### config.mk
export PLATFORM = ihp-sg13g2
export DESIGN_NAME = edge_event_arbiter_flat
export DESIGN_NICKNAME = d
export VERILOG_FILES = /design/src/rtl/edge_event_arbiter_pkg.sv /design/src/rtl/edge_event_arbiter_if.sv /design/src/rtl/edge_event_arbiter_cell.sv /design/src/rtl/edge_event_arbiter.sv /design/src/flat_wrapper.sv
export SDC_FILE = /design/constraint.sdc
export NUM_CORES = 1
export LEC_CHECK = 0
export BUFFER_PORTS_ARGS = -buffer_cell sg13g2_buf_1
export CAP_MARGIN = 20
export CELL_PAD_IN_SITES_DETAIL_PLACEMENT = 0
export CELL_PAD_IN_SITES_GLOBAL_PLACEMENT = 1
export CORE_UTILIZATION = 48
export DETAILED_ROUTE_END_ITERATION = 6
export PLACE_DENSITY = 0.83
export SLEW_MARGIN = 20
export SYNTH_ARGS = -nofsm -noshare
export SYNTH_HDL_FRONTEND = slang
export SYNTH_HIERARCHICAL = 1
export SYNTH_SLANG_ARGS = --single-unit
### constraint.sdc
create_clock -name clk -period 2.5 [get_ports clk]
set_input_delay 0.125 -clock clk [delete_from_list [all_inputs] [get_ports clk]]
set_output_delay 0.125 -clock clk [all_outputs]
set_load 0.03 [all_outputs]
### src/rtl/edge_event_arbiter_pkg.sv
`default_nettype none
// ----------------------------------------------------------------------------
// edge_evt_pkg: edge-mode codes and output-slot state encoding
// Rev 1.0
// ----------------------------------------------------------------------------
package edge_evt_pkg;

  localparam logic [1:0] MODE_OFF  = 2'b00;
  localparam logic [1:0] MODE_RISE = 2'b01;
  localparam logic [1:0] MODE_FALL = 2'b10;
  localparam logic [1:0] MODE_BOTH = 2'b11;

  typedef enum logic [0:0] {
    S_EMPTY = 1'b0,
    S_FULL  = 1'b1
  } slot_state_t;

endpackage
`default_nettype wire

### src/rtl/edge_event_arbiter_if.sv
`default_nettype none
// ----------------------------------------------------------------------------
// edge_event_arbiter_if: valid/ready event port (channel index + edge type)
// Rev 1.0
// ----------------------------------------------------------------------------
interface edge_event_arbiter_if #(
  parameter int NUM_CH = 4
) ();
  localparam int CH_W = (NUM_CH > 1) ? $clog2(NUM_CH) : 1;

  logic            ev_valid;
  logic            ev_ready;
  logic [CH_W-1:0] ev_ch;
  logic            ev_rise;

  modport master (output ev_valid, output ev_ch, output ev_rise, input ev_ready);
  modport slave  (input ev_valid, input ev_ch, input ev_rise, output ev_ready);
endinterface
`default_nettype wire

### src/rtl/edge_event_arbiter_cell.sv
`default_nettype none
// ----------------------------------------------------------------------------
// edge_detect_cell: one channel's edge detector, pending event and overflow
// Rev 1.0
// ----------------------------------------------------------------------------
module edge_detect_cell
  import edge_evt_pkg::*;
(
  input  logic       clk,
  input  logic       rst,
  input  logic       sig_in,
  input  logic [1:0] mode,
  input  logic       grant,
  input  logic       ovf_clr,
  output logic       pending,
  output logic       pend_rise,
  output logic       overflow
);

  logic sig_d_q, sig_d_d;
  logic primed_q, primed_d;
  logic pend_q, pend_d;
  logic type_q, type_d;
  logic ovf_q, ovf_d;
  logic rise_en, fall_en, rise_hit, fall_hit, edge_hit;

  always_comb begin
    rise_en = 1'b0;
    fall_en = 1'b0;
    case (mode)
      MODE_OFF:  ;
      MODE_RISE: rise_en = 1'b1;
      MODE_FALL: fall_en = 1'b1;
      MODE_BOTH: begin
        rise_en = 1'b1;
        fall_en = 1'b1;
      end
      default: ;
    endcase

    // primed_q stays low for the first cycle after reset so the initial
    // sample of sig_in is never mistaken for an edge
    rise_hit = primed_q && rise_en && sig_in && !sig_d_q;
    fall_hit = primed_q && fall_en && !sig_in && sig_d_q;
    edge_hit = rise_hit || fall_hit;

    sig_d_d  = sig_in;
    primed_d = 1'b1;
    pend_d   = pend_q;
    type_d   = type_q;
    ovf_d    = ovf_q && !ovf_clr;

    if (grant) begin
      // slot is freed this cycle, so a coincident edge re-arms cleanly
      pend_d = edge_hit;
      if (edge_hit) type_d = rise_hit;
    end else if (edge_hit) begin
      if (pend_q) begin
        ovf_d = 1'b1;
      end else begin
        pend_d = 1'b1;
        type_d = rise_hit;
      end
    end
  end

  always_ff @(posedge clk) begin
    if (rst) begin
      sig_d_q  <= 1'b0;
      primed_q <= 1'b0;
      pend_q   <= 1'b0;
      type_q   <= 1'b0;
      ovf_q    <= 1'b0;
    end else begin
      sig_d_q  <= sig_d_d;
      primed_q <= primed_d;
      pend_q   <= pend_d;
      type_q   <= type_d;
      ovf_q    <= ovf_d;
    end
  end

  assign pending   = pend_q;
  assign pend_rise = type_q;
  assign overflow  = ovf_q;

endmodule
`default_nettype wire

### src/rtl/edge_event_arbiter.sv
`default_nettype none
// ----------------------------------------------------------------------------
// edge_event_arbiter: per-channel edge events, round-robin onto one event port
// Rev 1.0
// ----------------------------------------------------------------------------
module edge_event_arbiter
  import edge_evt_pkg::*;
#(
  parameter int NUM_CH = 4
) (
  input  logic                  clk,
  input  logic                  rst,
  input  logic [NUM_CH-1:0]     sig_in,
  input  logic [2*NUM_CH-1:0]   cfg_mode,
  input  logic                  ovf_clr,
  output logic [NUM_CH-1:0]     overflow,
  edge_event_arbiter_if.master  ev
);

  localparam int CH_W = (NUM_CH > 1) ? $clog2(NUM_CH) : 1;
  localparam int EW   = CH_W + 1;

  logic [NUM_CH-1:0] pending, pend_rise, grant;
  slot_state_t       state_q, state_d;
  logic [CH_W-1:0]   rr_ptr_q, rr_ptr_d;
  logic [CH_W-1:0]   ev_ch_q, ev_ch_d;
  logic              ev_rise_q, ev_rise_d;
  logic [CH_W-1:0]   winner;
  logic [EW-1:0]     idx_ext;
  logic              found, any_pend, accept, load;

  for (genvar i = 0; i < NUM_CH; i++) begin : g_ch
    edge_detect_cell u_cell (
      .clk       (clk),
      .rst       (rst),
      .sig_in    (sig_in[i]),
      .mode      (cfg_mode[2*i+1:2*i]),
      .grant     (grant[i]),
      .ovf_clr   (ovf_clr),
      .pending   (pending[i]),
      .pend_rise (pend_rise[i]),
      .overflow  (overflow[i])
    );
  end

  // Round-robin search: first pending channel at or after rr_ptr, modulo NUM_CH
  always_comb begin
    found   = 1'b0;
    winner  = '0;
    idx_ext = '0;
    for (int i = 0; i < NUM_CH; i++) begin
      idx_ext = {1'b0, rr_ptr_q} + EW'(i);
      if (idx_ext >= EW'(NUM_CH)) idx_ext = idx_ext - EW'(NUM_CH);
      if (!found && pending[idx_ext[CH_W-1:0]]) begin
        found  = 1'b1;
        winner = idx_ext[CH_W-1:0];
      end
    end
  end

  assign any_pend = |pending;

  always_comb begin
    state_d   = state_q;
    rr_ptr_d  = rr_ptr_q;
    ev_ch_d   = ev_ch_q;
    ev_rise_d = ev_rise_q;
    grant     = '0;
    accept    = (state_q == S_FULL) && ev.ev_ready;
    load      = 1'b0;

    case (state_q)
      S_EMPTY: begin
        if (any_pend) begin
          load    = 1'b1;
          state_d = S_FULL;
        end
      end
      S_FULL: begin
        if (accept) begin
          load    = any_pend;
          state_d = any_pend ? S_FULL : S_EMPTY;
        end
      end
      default: state_d = S_EMPTY;
    endcase

    if (load) begin
      grant[winner] = 1'b1;
      ev_ch_d       = winner;
      ev_rise_d     = pend_rise[winner];
      rr_ptr_d      = (winner == CH_W'(NUM_CH - 1)) ? '0 : winner + CH_W'(1);
    end
  end

  always_ff @(posedge clk) begin
    if (rst) begin
      state_q   <= S_EMPTY;
      rr_ptr_q  <= '0;
      ev_ch_q   <= '0;
      ev_rise_q <= 1'b0;
    end else begin
      state_q   <= state_d;
      rr_ptr_q  <= rr_ptr_d;
      ev_ch_q   <= ev_ch_d;
      ev_rise_q <= ev_rise_d;
    end
  end

  assign ev.ev_valid = (state_q == S_FULL);
  assign ev.ev_ch    = ev_ch_q;
  assign ev.ev_rise  = ev_rise_q;

endmodule
`default_nettype wire

### src/flat_wrapper.sv
// flat-port wrapper written by rule: the top's interface ports become plain ports
module edge_event_arbiter_flat import edge_evt_pkg::*;
#(
  parameter int NUM_CH = 4
)
  (clk, rst, sig_in, cfg_mode, ovf_clr, overflow, ev_ev_valid, ev_ev_ch, ev_ev_rise, ev_ev_ready);
  edge_event_arbiter_if #(.NUM_CH(NUM_CH)) ev_i ();
  input  logic clk;
  input  logic rst;
  input  logic [NUM_CH-1:0] sig_in;
  input  logic [2*NUM_CH-1:0] cfg_mode;
  input  logic ovf_clr;
  output logic [NUM_CH-1:0] overflow;
  output wire logic [$bits(ev_i.ev_valid)-1:0] ev_ev_valid;
  output wire logic [$bits(ev_i.ev_ch)-1:0] ev_ev_ch;
  output wire logic [$bits(ev_i.ev_rise)-1:0] ev_ev_rise;
  input wire logic [$bits(ev_i.ev_ready)-1:0] ev_ev_ready;
  assign ev_ev_valid = ev_i.ev_valid;
  assign ev_ev_ch = ev_i.ev_ch;
  assign ev_ev_rise = ev_i.ev_rise;
  assign ev_i.ev_ready = ev_ev_ready;
  edge_event_arbiter #(.NUM_CH(NUM_CH)) u_core (.clk(clk), .rst(rst), .sig_in(sig_in), .cfg_mode(cfg_mode), .ovf_clr(ovf_clr), .overflow(overflow), .ev(ev_i));
endmodule
==> impl_metrics.yaml, run 1 <==
synthesis:
  syn_area_mm2: 0.002375
  netlist_instances: 142
  yosys_warnings: 8
  synth-main-ff-cell: "dfrbpq_1"
  synthMuxAreaShare_pct: 0
  seq_area_frac_synth_pct: 53.63
  netlist.top_cell.by_area: "dfrbpq_1"
  synth.distinct_cells: 20
  yosys.area_share.simple_pct: 27.73
  post_synth.cell_area_avg_um2: 16.73
  post_synth_most_frequent_cells: "dfrbpq_1 (26), a21oi_1 (14), nor2b_1 (14)"
  yosysMostFrequentCell: "dfrbpq_1"
  synth_compound_area_share_pct: 13.75
  post_synth_xor_area_fraction_pct: 0.6112
  largest_family_of_logic_cells_by_synthesized_area: "simple AND/OR/NAND/NOR gates"
  area_share_of_the_largest_cell_type_after_synthesis_pct: 53.63
  synth.top_cells.by_area: "dfrbpq_1 (54%), nand3b_1 (6.4%), a21oi_1 (5.3%), nor2b_1 (5.3%), a21o_1 (3.7%)"
  synth_seq_cells: 26
detailed_routing:
  dr_total_vias: 1075
  wl_per_cell_um: 19.79
  avgViaCountPerCell: 5.485
  dr.first_iter.drc_count: 65
  antenna_violating_nets_post_route: 0
  wl_metal2_um: 2130
  metal3WireLength_um: 1621
  final_routed_drc_violation_total: 0
  metal4_wirelength_um: 127
  drt-total-wl_um: 3879
  first_drt_pass_iteration_count: 4
power:
  power.leakage_nw: 128.3
  p_total_mw: 0.8588
  ir_drop_v: 0.002355
  power.density_mw_per_mm2: 306.7
sta:
  period_needed_ps: 1414
  fin_tns_setup_ps: 0
  fin_skew_ps: 2.847
  timing_max_transition_violations_final: 0
  fanout_violations: 0
  timing.fmax_mhz: 707.3
  actual_slew_at_the_worst_max_slew_pin_ps: 340.4
  fraction_of_the_cycle_the_final_worst_path_needs_pct: 56.55
  max_slew_margin_pct: 86.42
  report.final.hold_viol_count: 0
  finalSetupViolCount: 0
  setup_repair_after_global_routing_missed_its_margin: "no"
clock_network:
  clock_sinks: 26
  post_cts_resized: 0
  worstSkewPairLatency_ps: 200
  clock-root-buffer: "buf_4"
  numCtsBuffers: 5
  ctsHoldBuffers: 0
  worst_setup_hold_path_clk_slew_ps: 50
  cts_setup_buffers: 0
  htree_num_levels: 2
  max-clock-path-buffers: 2
  cts_tree: "built"
die:
  coreArea_mm2: 0.004768
  tapcell.inserted: 0
  design.portCount: 24
  initial_utilization_pct: 49.81
  die_w_um: 105.3
  fp.dieH_um: 105.3
  die-area_mm2: 0.01110
  std_cell_rows: 18
setup_path:
  cp.arrival_ps: 1500
  worstSetupPathType: "reg2reg"
  rrSetupSlack_ps: 1090
  timing.rr.start: "u_core/rr_ptr_q[1]"
  startpoint_type: "flop"
  timing.reg2reg.worst_path_depth: 8
  rr_endpoint: "u_core/g_ch[3].u_cell/pend_rise"
  element_type_at_the_critical_path_end: "flop"
  crit_required_ps: 2590
  crit_path_max_fanout: 6
place:
  hpwlAfterDp_um: 3104
  globalplace.congestion: 0.4828
  place.port_buffers: 23
  post-place-cells: 189
grt:
  grt_pass1_wl_um: 6523
  grt_use_total_pct: 5.477
  first_global_vias: 1134
  grt-ovfl-total: 0
  antenna_found_initial: 0
  largest_net_degree_at_the_start_of_global_routing: 9
worst_hold_path:
  worstHoldPathType: "in2reg"
  whs_endpoint: "u_core/g_ch[3].u_cell/sig_d_q"
  hold_path_startpoint: "sig_in[3]"
  hold_depth: 2
run:
  timing.max_cap.violations: 0
finish:
  layout.core_utilization_pct: 58.71
  fin_nets: 212
  area_growth_syn_to_layout_pct: 17.88
  final-instance-count-excl-fill: 196
  num_antenna_cells: 0
  post_route_cells_drive_above_1_share_pct: 4.082
status:
  outcome: "finished, final reports clean"
==> per-stage QoR <==
| stage | cell area [µm²] | setup WS, ps | hold WS [ps] |
|---|---|---|---|
| after floorplan | 2527 | 1272 | 177.7 |
| after global placement | 2716 | 1161 | 281.2 |
| after detailed placement | 2716 | 1106 | 285.3 |
| after CTS | 2800 | 1089 | 94.67 |
| after global routing | 2800 | 943.3 | 86.39 |
| final | 2800 | 1086 | 100.6 |
==> worst max path at each step <==
stage                                  startpoint                              end  slack (ps)  cells past startpoint
floorplan                      u_core/ev.ev_valid  u_core/g_ch[3].u_cell/pend_rise        1270                      7
global placement    u_core/g_ch[0].u_cell/pending  u_core/g_ch[0].u_cell/pend_rise        1160                      7
detailed placement             u_core/rr_ptr_q[1]  u_core/g_ch[3].u_cell/pend_rise        1110                      8
CTS                            u_core/rr_ptr_q[1]  u_core/g_ch[3].u_cell/pend_rise        1090                      8
global route                   u_core/rr_ptr_q[1]  u_core/g_ch[3].u_cell/pend_rise         940                      8
finish                         u_core/rr_ptr_q[1]  u_core/g_ch[3].u_cell/pend_rise        1090                      8
==> registers in the layout, indices dropped and copies added, names as in the netlist <==
register / count
u_core/ev.ev_ch: 2
u_core/ev.ev_rise: 1
u_core/ev.ev_valid: 1
u_core/g_ch.u_cell/overflow: 4
u_core/g_ch.u_cell/pend_rise: 4
u_core/g_ch.u_cell/pending: 4
u_core/g_ch.u_cell/primed_q: 4
u_core/g_ch.u_cell/sig_d_q: 4
u_core/rr_ptr_q: 2
==> cell usage in the layout, fill, tap and decap left out <==
cell,synthesis,layout
nor4_1,4,4
nor4_2,1,1
nand2b_1,9,9
nor2_1,4,4
nand3b_1,12,12
or3_1,4,4
a21oi_1,14,14
buf_4,0,5
buf_1,0,26
nor2b_1,14,14
nor3_2,1,1
xnor2_1,1,1
nor2_2,1,1
a21o_1,7,7
tiehi,5,26
o21ai_1,9,9
nand2_1,12,12
dfrbpq_1,26,26
inv_1,12,14
a221oi_1,2,2
nand4_1,1,1
nor3_1,3,3
==> area by class of cell <==
type	count	area, µm²
multi-input combinational	99	999.7
tie	26	188.7
clock buffer	5	72.58
timing repair buffer	26	188.7
sequential	26	1274
inverter	12	65.32
fill	283	1969
clock inverter	2	10.89
==> metal layers <==
layer | vias to the layer above | GRT usage [%] | part of all wire [%]
Metal1 | 590 | - | -
Metal2 | 452 | 14.92 | 55
Metal3 | 33 | 7.882 | 42
Metal4 | 0 | 0 | 3.3
Metal5 | - | 0 | 0
==> power breakdown <==
part	internal [mW]	switching, mW
combinational	0.0367	0.0533
clock	0.0764	0.0907
sequential	0.589	0.0122
total	0.703	0.156
==> critical path, cell delays in order, from the launching register on <==
cell      delay (ps)
dfrbpq_1         240
nand2b_1         100
a21oi_1          120
nor3_2           200
nand2_1          140
nor3_1           150
nor2b_1          100
or3_1            160
a21o_1           110
==> cells by family after synthesis <==
logic type             count (synthesis)
AO/OA/AOI/OAI                         32
XOR/XNOR                               1
buffers and inverters                 12
flip-flops                            26
other                                  5
AND/OR/NAND/NOR                       66
Power figures use the tool's default switching activity.
==> inputs of run 2 (changes only) <==
CORE_UTILIZATION = 44   (was 48)
PLACE_DENSITY = 0.77   (was 0.83)
clock period = 1.37 ns   (was 2.5 ns; I/O delays follow)
==> impl_metrics.yaml, run 2 (synthesized netlist as in run 1, its figures left out) <==
place:
  place.port_buffers: 23
  hpwlAfterDp_um: 3106
  globalplace.congestion: 0.4887
  placed_inst_area_mm2: 0.002732
  post-place-cells: 191
  dp_slack_ps: 16.40
sta:
  fin_skew_ps: 3.802
  timing_max_transition_violations_final: 0
  max_slew_margin_pct: 91.44
  fanout_violations: 0
  actual_slew_at_the_worst_max_slew_pin_ps: 214.6
  period_needed_ps: 1241
  timing.fmax_mhz: 805.8
  fin_tns_setup_ps: 0
  crit_path_setup_slack_layout_ps: 128.9
  finalSetupViolCount: 0
  final.hold.worst_slack_ps: 40.46
  report.final.hold_viol_count: 0
  fraction_of_the_cycle_the_final_worst_path_needs_pct: 90.59
setup_path:
  worstSetupPathType: "reg2reg"
  timing.rr.start: "u_core/rr_ptr_q[1]"
  cp.arrival_ps: 1330
  crit_startpoint: "u_core/rr_ptr_q[1]"
  crit_path_max_fanout: 6
  startpoint_type: "flop"
  crit_required_ps: 1450
  element_type_at_the_critical_path_end: "flop"
run:
  timing.max_cap.violations: 0
die:
  fp.dieH_um: 108.5
  tapcell.inserted: 0
  die-area_mm2: 0.01177
  die_w_um: 108.5
  design.portCount: 24
  initial_utilization_pct: 45.33
  coreArea_mm2: 0.005240
  std_cell_rows: 19
finish:
  most_common_cell_after_layout_fill_and_taps_aside: "buf_1"
  layout.core_utilization_pct: 54.61
  most_frequent_cells_in_the_layout: "buf_1 (29), tiehi (26), dfrbpq_1 (24)"
  final-instance-count-excl-fill: 201
  num_antenna_cells: 0
  fin_nets: 217
  final_area_mm2: 0.002861
  post_route_cells_drive_above_1_share_pct: 7.960
  area_growth_syn_to_layout_pct: 20.47
clock_network:
  htree_num_levels: 2
  clock-root-buffer: "buf_4"
  worstSkewPairLatency_ps: 200
  worst_setup_hold_path_clk_slew_ps: 50
  ctsHoldBuffers: 0
  max-clock-path-buffers: 2
  clock_sinks: 26
  numCtsBuffers: 5
  cts_tree: "built"
power:
  power.density_mw_per_mm2: 551.1
  p_total_mw: 1.577
  power.leakage_nw: 156.4
  ir_drop_v: 0.006152
detailed_routing:
  wl_per_cell_um: 19.75
  first_drt_pass_iteration_count: 4
  antenna_violating_nets_post_route: 0
  drt-total-wl_um: 3970
  dr_total_vias: 1083
  dr.first_iter.drc_count: 69
  final_routed_drc_violation_total: 0
  avgViaCountPerCell: 5.388
grt:
  largest_net_degree_at_the_start_of_global_routing: 9
  antenna_found_initial: 0
  first_global_vias: 1106
  grt-ovfl-total: 0
  grt_use_total_pct: 4.883
  grt_pass1_wl_um: 6379
status:
  outcome: "finished, final reports clean"
worst_hold_path:
  hold_path_startpoint: "sig_in[0]"
  worstHoldPathType: "in2reg"
run 2: path summary, 6_finish.rpt:
| path | depth (start not counted) | slack, ps | endpoint |
|---|---|---|---|
| setup / recovery | 8 | 130 | u_core/g_ch[3].u_cell/pend_rise |
| hold / removal | 2 | 40 | u_core/g_ch[0].u_cell/sig_d_q |
| setup reg to reg | 8 | 130 | u_core/g_ch[3].u_cell/pend_rise |
| hold reg to reg | 2 | 290 | u_core/ev.ev_ch[0] |
run 2: area by class of cell:
type	instances	area, µm²
clock buffer	5	72.58
clock inverter	2	10.89
fill	302	2379
inverter	12	65.32
multi-input combinational	99	1018
sequential	26	1277
tie	26	188.7
timing repair buffer	31	228.6
run 2: metal layers:
metal   GRT usage [%]  part of all wire (%)  vias up  routed length, µm
Metal1              -                     -      597                  -
Metal5              0                     0        -                  0
Metal2          12.15                    55      464               2167
Metal4              0                   2.4        0                 96
Metal3          7.936                    43       22               1707
run 2: power breakdown:
part	internal (mW)	switching (mW)	total (mW)
Clock	0.139	0.160	0.299
Sequential	1.08	0.0226	1.10
Combinational	0.0749	0.103	0.178
Total	1.29	0.286	1.58
run 2: repair_timing:
item / in CTS / in global routing
setup buffers: 0 / 3
endpoints found under the setup margin: 0 / 6
resized for setup: 0 / 6
run 2: worst max-delay path: stages (launching register included):
cell      delay [ps]
dfrbpq_1         240
nand2b_1         100
a21oi_1          110
nor3_2           140
nand2_2          110
nor3_2           100
nor2b_1           80
nor4_1           160
a21o_1           110
==> inputs of run 3 (changes only) <==
PLACE_DENSITY = 0.92   (was 0.77)
==> impl_metrics.yaml, run 3 (synthesized netlist as in run 1, its figures left out) <==
detailed_routing:
  first_drt_pass_iteration_count: 4
  wl_per_cell_um: 20.14
  final_routed_drc_violation_total: 0
  antenna_violating_nets_post_route: 0
  avgViaCountPerCell: 5.569
  dr.first_iter.drc_count: 75
  dr_total_vias: 1125
  drt-total-wl_um: 4068
sta:
  fin_tns_setup_ps: 0
  crit_path_setup_slack_layout_ps: 91.42
  finalSetupViolCount: 0
  period_needed_ps: 1279
  report.final.hold_viol_count: 0
  timing_max_transition_violations_final: 0
  max_slew_margin_pct: 91.75
  fanout_violations: 0
  fin_skew_ps: 1.881
  fraction_of_the_cycle_the_final_worst_path_needs_pct: 93.33
  timing.fmax_mhz: 782.1
  actual_slew_at_the_worst_max_slew_pin_ps: 207.0
grt:
  grt-ovfl-total: 0
  antenna_found_initial: 0
  grt_use_total_pct: 4.995
  grt_pass1_wl_um: 6595
  first_global_vias: 1146
  largest_net_degree_at_the_start_of_global_routing: 9
finish:
  area_growth_syn_to_layout_pct: 20.47
  most_common_cell_after_layout_fill_and_taps_aside: "buf_1"
  most_frequent_cells_in_the_layout: "buf_1 (31), tiehi (26), dfrbpq_1 (23)"
  layout.core_utilization_pct: 54.61
  num_antenna_cells: 0
  fin_nets: 218
  post_route_cells_drive_above_1_share_pct: 6.931
  final-instance-count-excl-fill: 202
die:
  tapcell.inserted: 0
  die_w_um: 108.5
  coreArea_mm2: 0.005240
  std_cell_rows: 19
  design.portCount: 24
  die-area_mm2: 0.01177
  initial_utilization_pct: 45.33
  fp.dieH_um: 108.5
clock_network:
  worstSkewPairLatency_ps: 200
  numCtsBuffers: 5
  htree_num_levels: 2
  ctsHoldBuffers: 0
  clock-root-buffer: "buf_4"
  worst_setup_hold_path_clk_slew_ps: 50
  cts_tree: "built"
  clock_sinks: 26
  max-clock-path-buffers: 2
setup_path:
  worstSetupPathType: "reg2reg"
  timing.rr.start: "u_core/g_ch[0].u_cell/pending"
  crit_required_ps: 1460
  element_type_at_the_critical_path_end: "flop"
  critical_path.slowest_cell: "dfrbpq_2"
  rr_endpoint: "u_core/g_ch[0].u_cell/pend_rise"
  timing.reg2reg.worst_path_depth: 8
  rrSetupSlack_ps: 90
  cp.arrival_ps: 1360
  crit_path_max_incr_delay_ps: 230
  crit_path_max_fanout: 6
  path_cells: "nand2_1 -> a221oi_1 -> buf_2 -> o21ai_1 -> nor2_1 -> nor2b_1 -> or3_1 -> a21o_1"
  startpoint_type: "flop"
power:
  power_report.internal_total_mw: 1.292
  clkPwrFrac_pct: 19.0
  ir_drop_v: 0.003179
  power.combinational.fraction_pct: 11.2
  p_switching_mw: 0.2879
  power.density_mw_per_mm2: 552.1
  power.share.sequential_pct: 69.7
  power.leakage_nw: 156.8
  swShare_pct: 18.23
run:
  timing.max_cap.violations: 0
status:
  outcome: "finished, final reports clean"
place:
  dp_slack_ps: 38.16
  globalplace.congestion: 0.4923
  post-place-cells: 192
  place.port_buffers: 23
  hpwlAfterDp_um: 3206
worst_hold_path:
  whs_endpoint: "u_core/g_ch[1].u_cell/sig_d_q"
  hold_path_startpoint: "sig_in[1]"
  worstHoldPathType: "in2reg"
  hold_depth: 2
-- run 3: timing repair --
item,in CTS,in global routing
setup buffers,0,3
gates resized for setup,0,5
setup endpoints to repair,0,5
-- run 3: worst max-delay path, delay by kind of cell, from the launching register on --
family | cells | cell delay, ps
compound gates | 3 | 380
simple gates | 4 | 420
buf+inv | 1 | 140
flops | 1 | 230
-- run 3: final cells by class --
type / instances / area, µm²
Sequential cell: 26 / 1279
Clock buffer: 5 / 72.58
Multi-Input combinational cell: 99 / 1011
Tie cell: 26 / 188.7
Clock inverter: 2 / 10.89
Fill cell: 311 / 2379
Inverter: 12 / 65.32
Timing Repair Buffer: 32 / 234.1
-- run 3: metrics by stage --
stage	area, µm²	power, mW	hold slack, ps
floorplan	2527	1.223	121.2
global placement	2738	1.273	234.6
detailed placement	2738	1.280	242.8
CTS	2821	1.580	31.88
global route	2861	1.645	28.16
finish	2861	1.580	37.34
-- run 3: worst max-delay path by stage --
| stage | start | endpoint | slack, ps | depth (start not counted) |
|---|---|---|---|---|
| final | u_core/g_ch[0].u_cell/pending | u_core/g_ch[0].u_cell/pend_rise | 90 | 8 |
| after global placement | u_core/g_ch[2].u_cell/pending | u_core/g_ch[1].u_cell/pend_rise | 80 | 7 |
| after detailed placement | u_core/g_ch[2].u_cell/pending | u_core/g_ch[1].u_cell/pend_rise | 40 | 7 |
| after global routing | u_core/g_ch[2].u_cell/pending | u_core/g_ch[2].u_cell/pend_rise | -20 | 9 |
| after floorplan | u_core/ev.ev_valid | u_core/g_ch[3].u_cell/pend_rise | 140 | 7 |
| after CTS | u_core/g_ch[2].u_cell/pending | u_core/g_ch[0].u_cell/pend_rise | 20 | 7 |
-- run 3: layer usage --
layer   GRT usage [%]  wire length (µm)  vias up
Metal4              0               150        0
Metal3          7.965              1778       35
Metal1              -                 -      600
Metal5              0                 0        -
Metal2          12.64              2139      490
-- run 3: power groups by stage --
stage | combinational (mW) | sequential (mW) | clock, mW
after floorplan | 0.106 | 1.12 | 0
after global placement | 0.163 | 1.11 | 0
after detailed placement | 0.167 | 1.11 | 0
after CTS | 0.168 | 1.10 | 0.313
after global routing | 0.197 | 1.10 | 0.344
final | 0.177 | 1.10 | 0.301
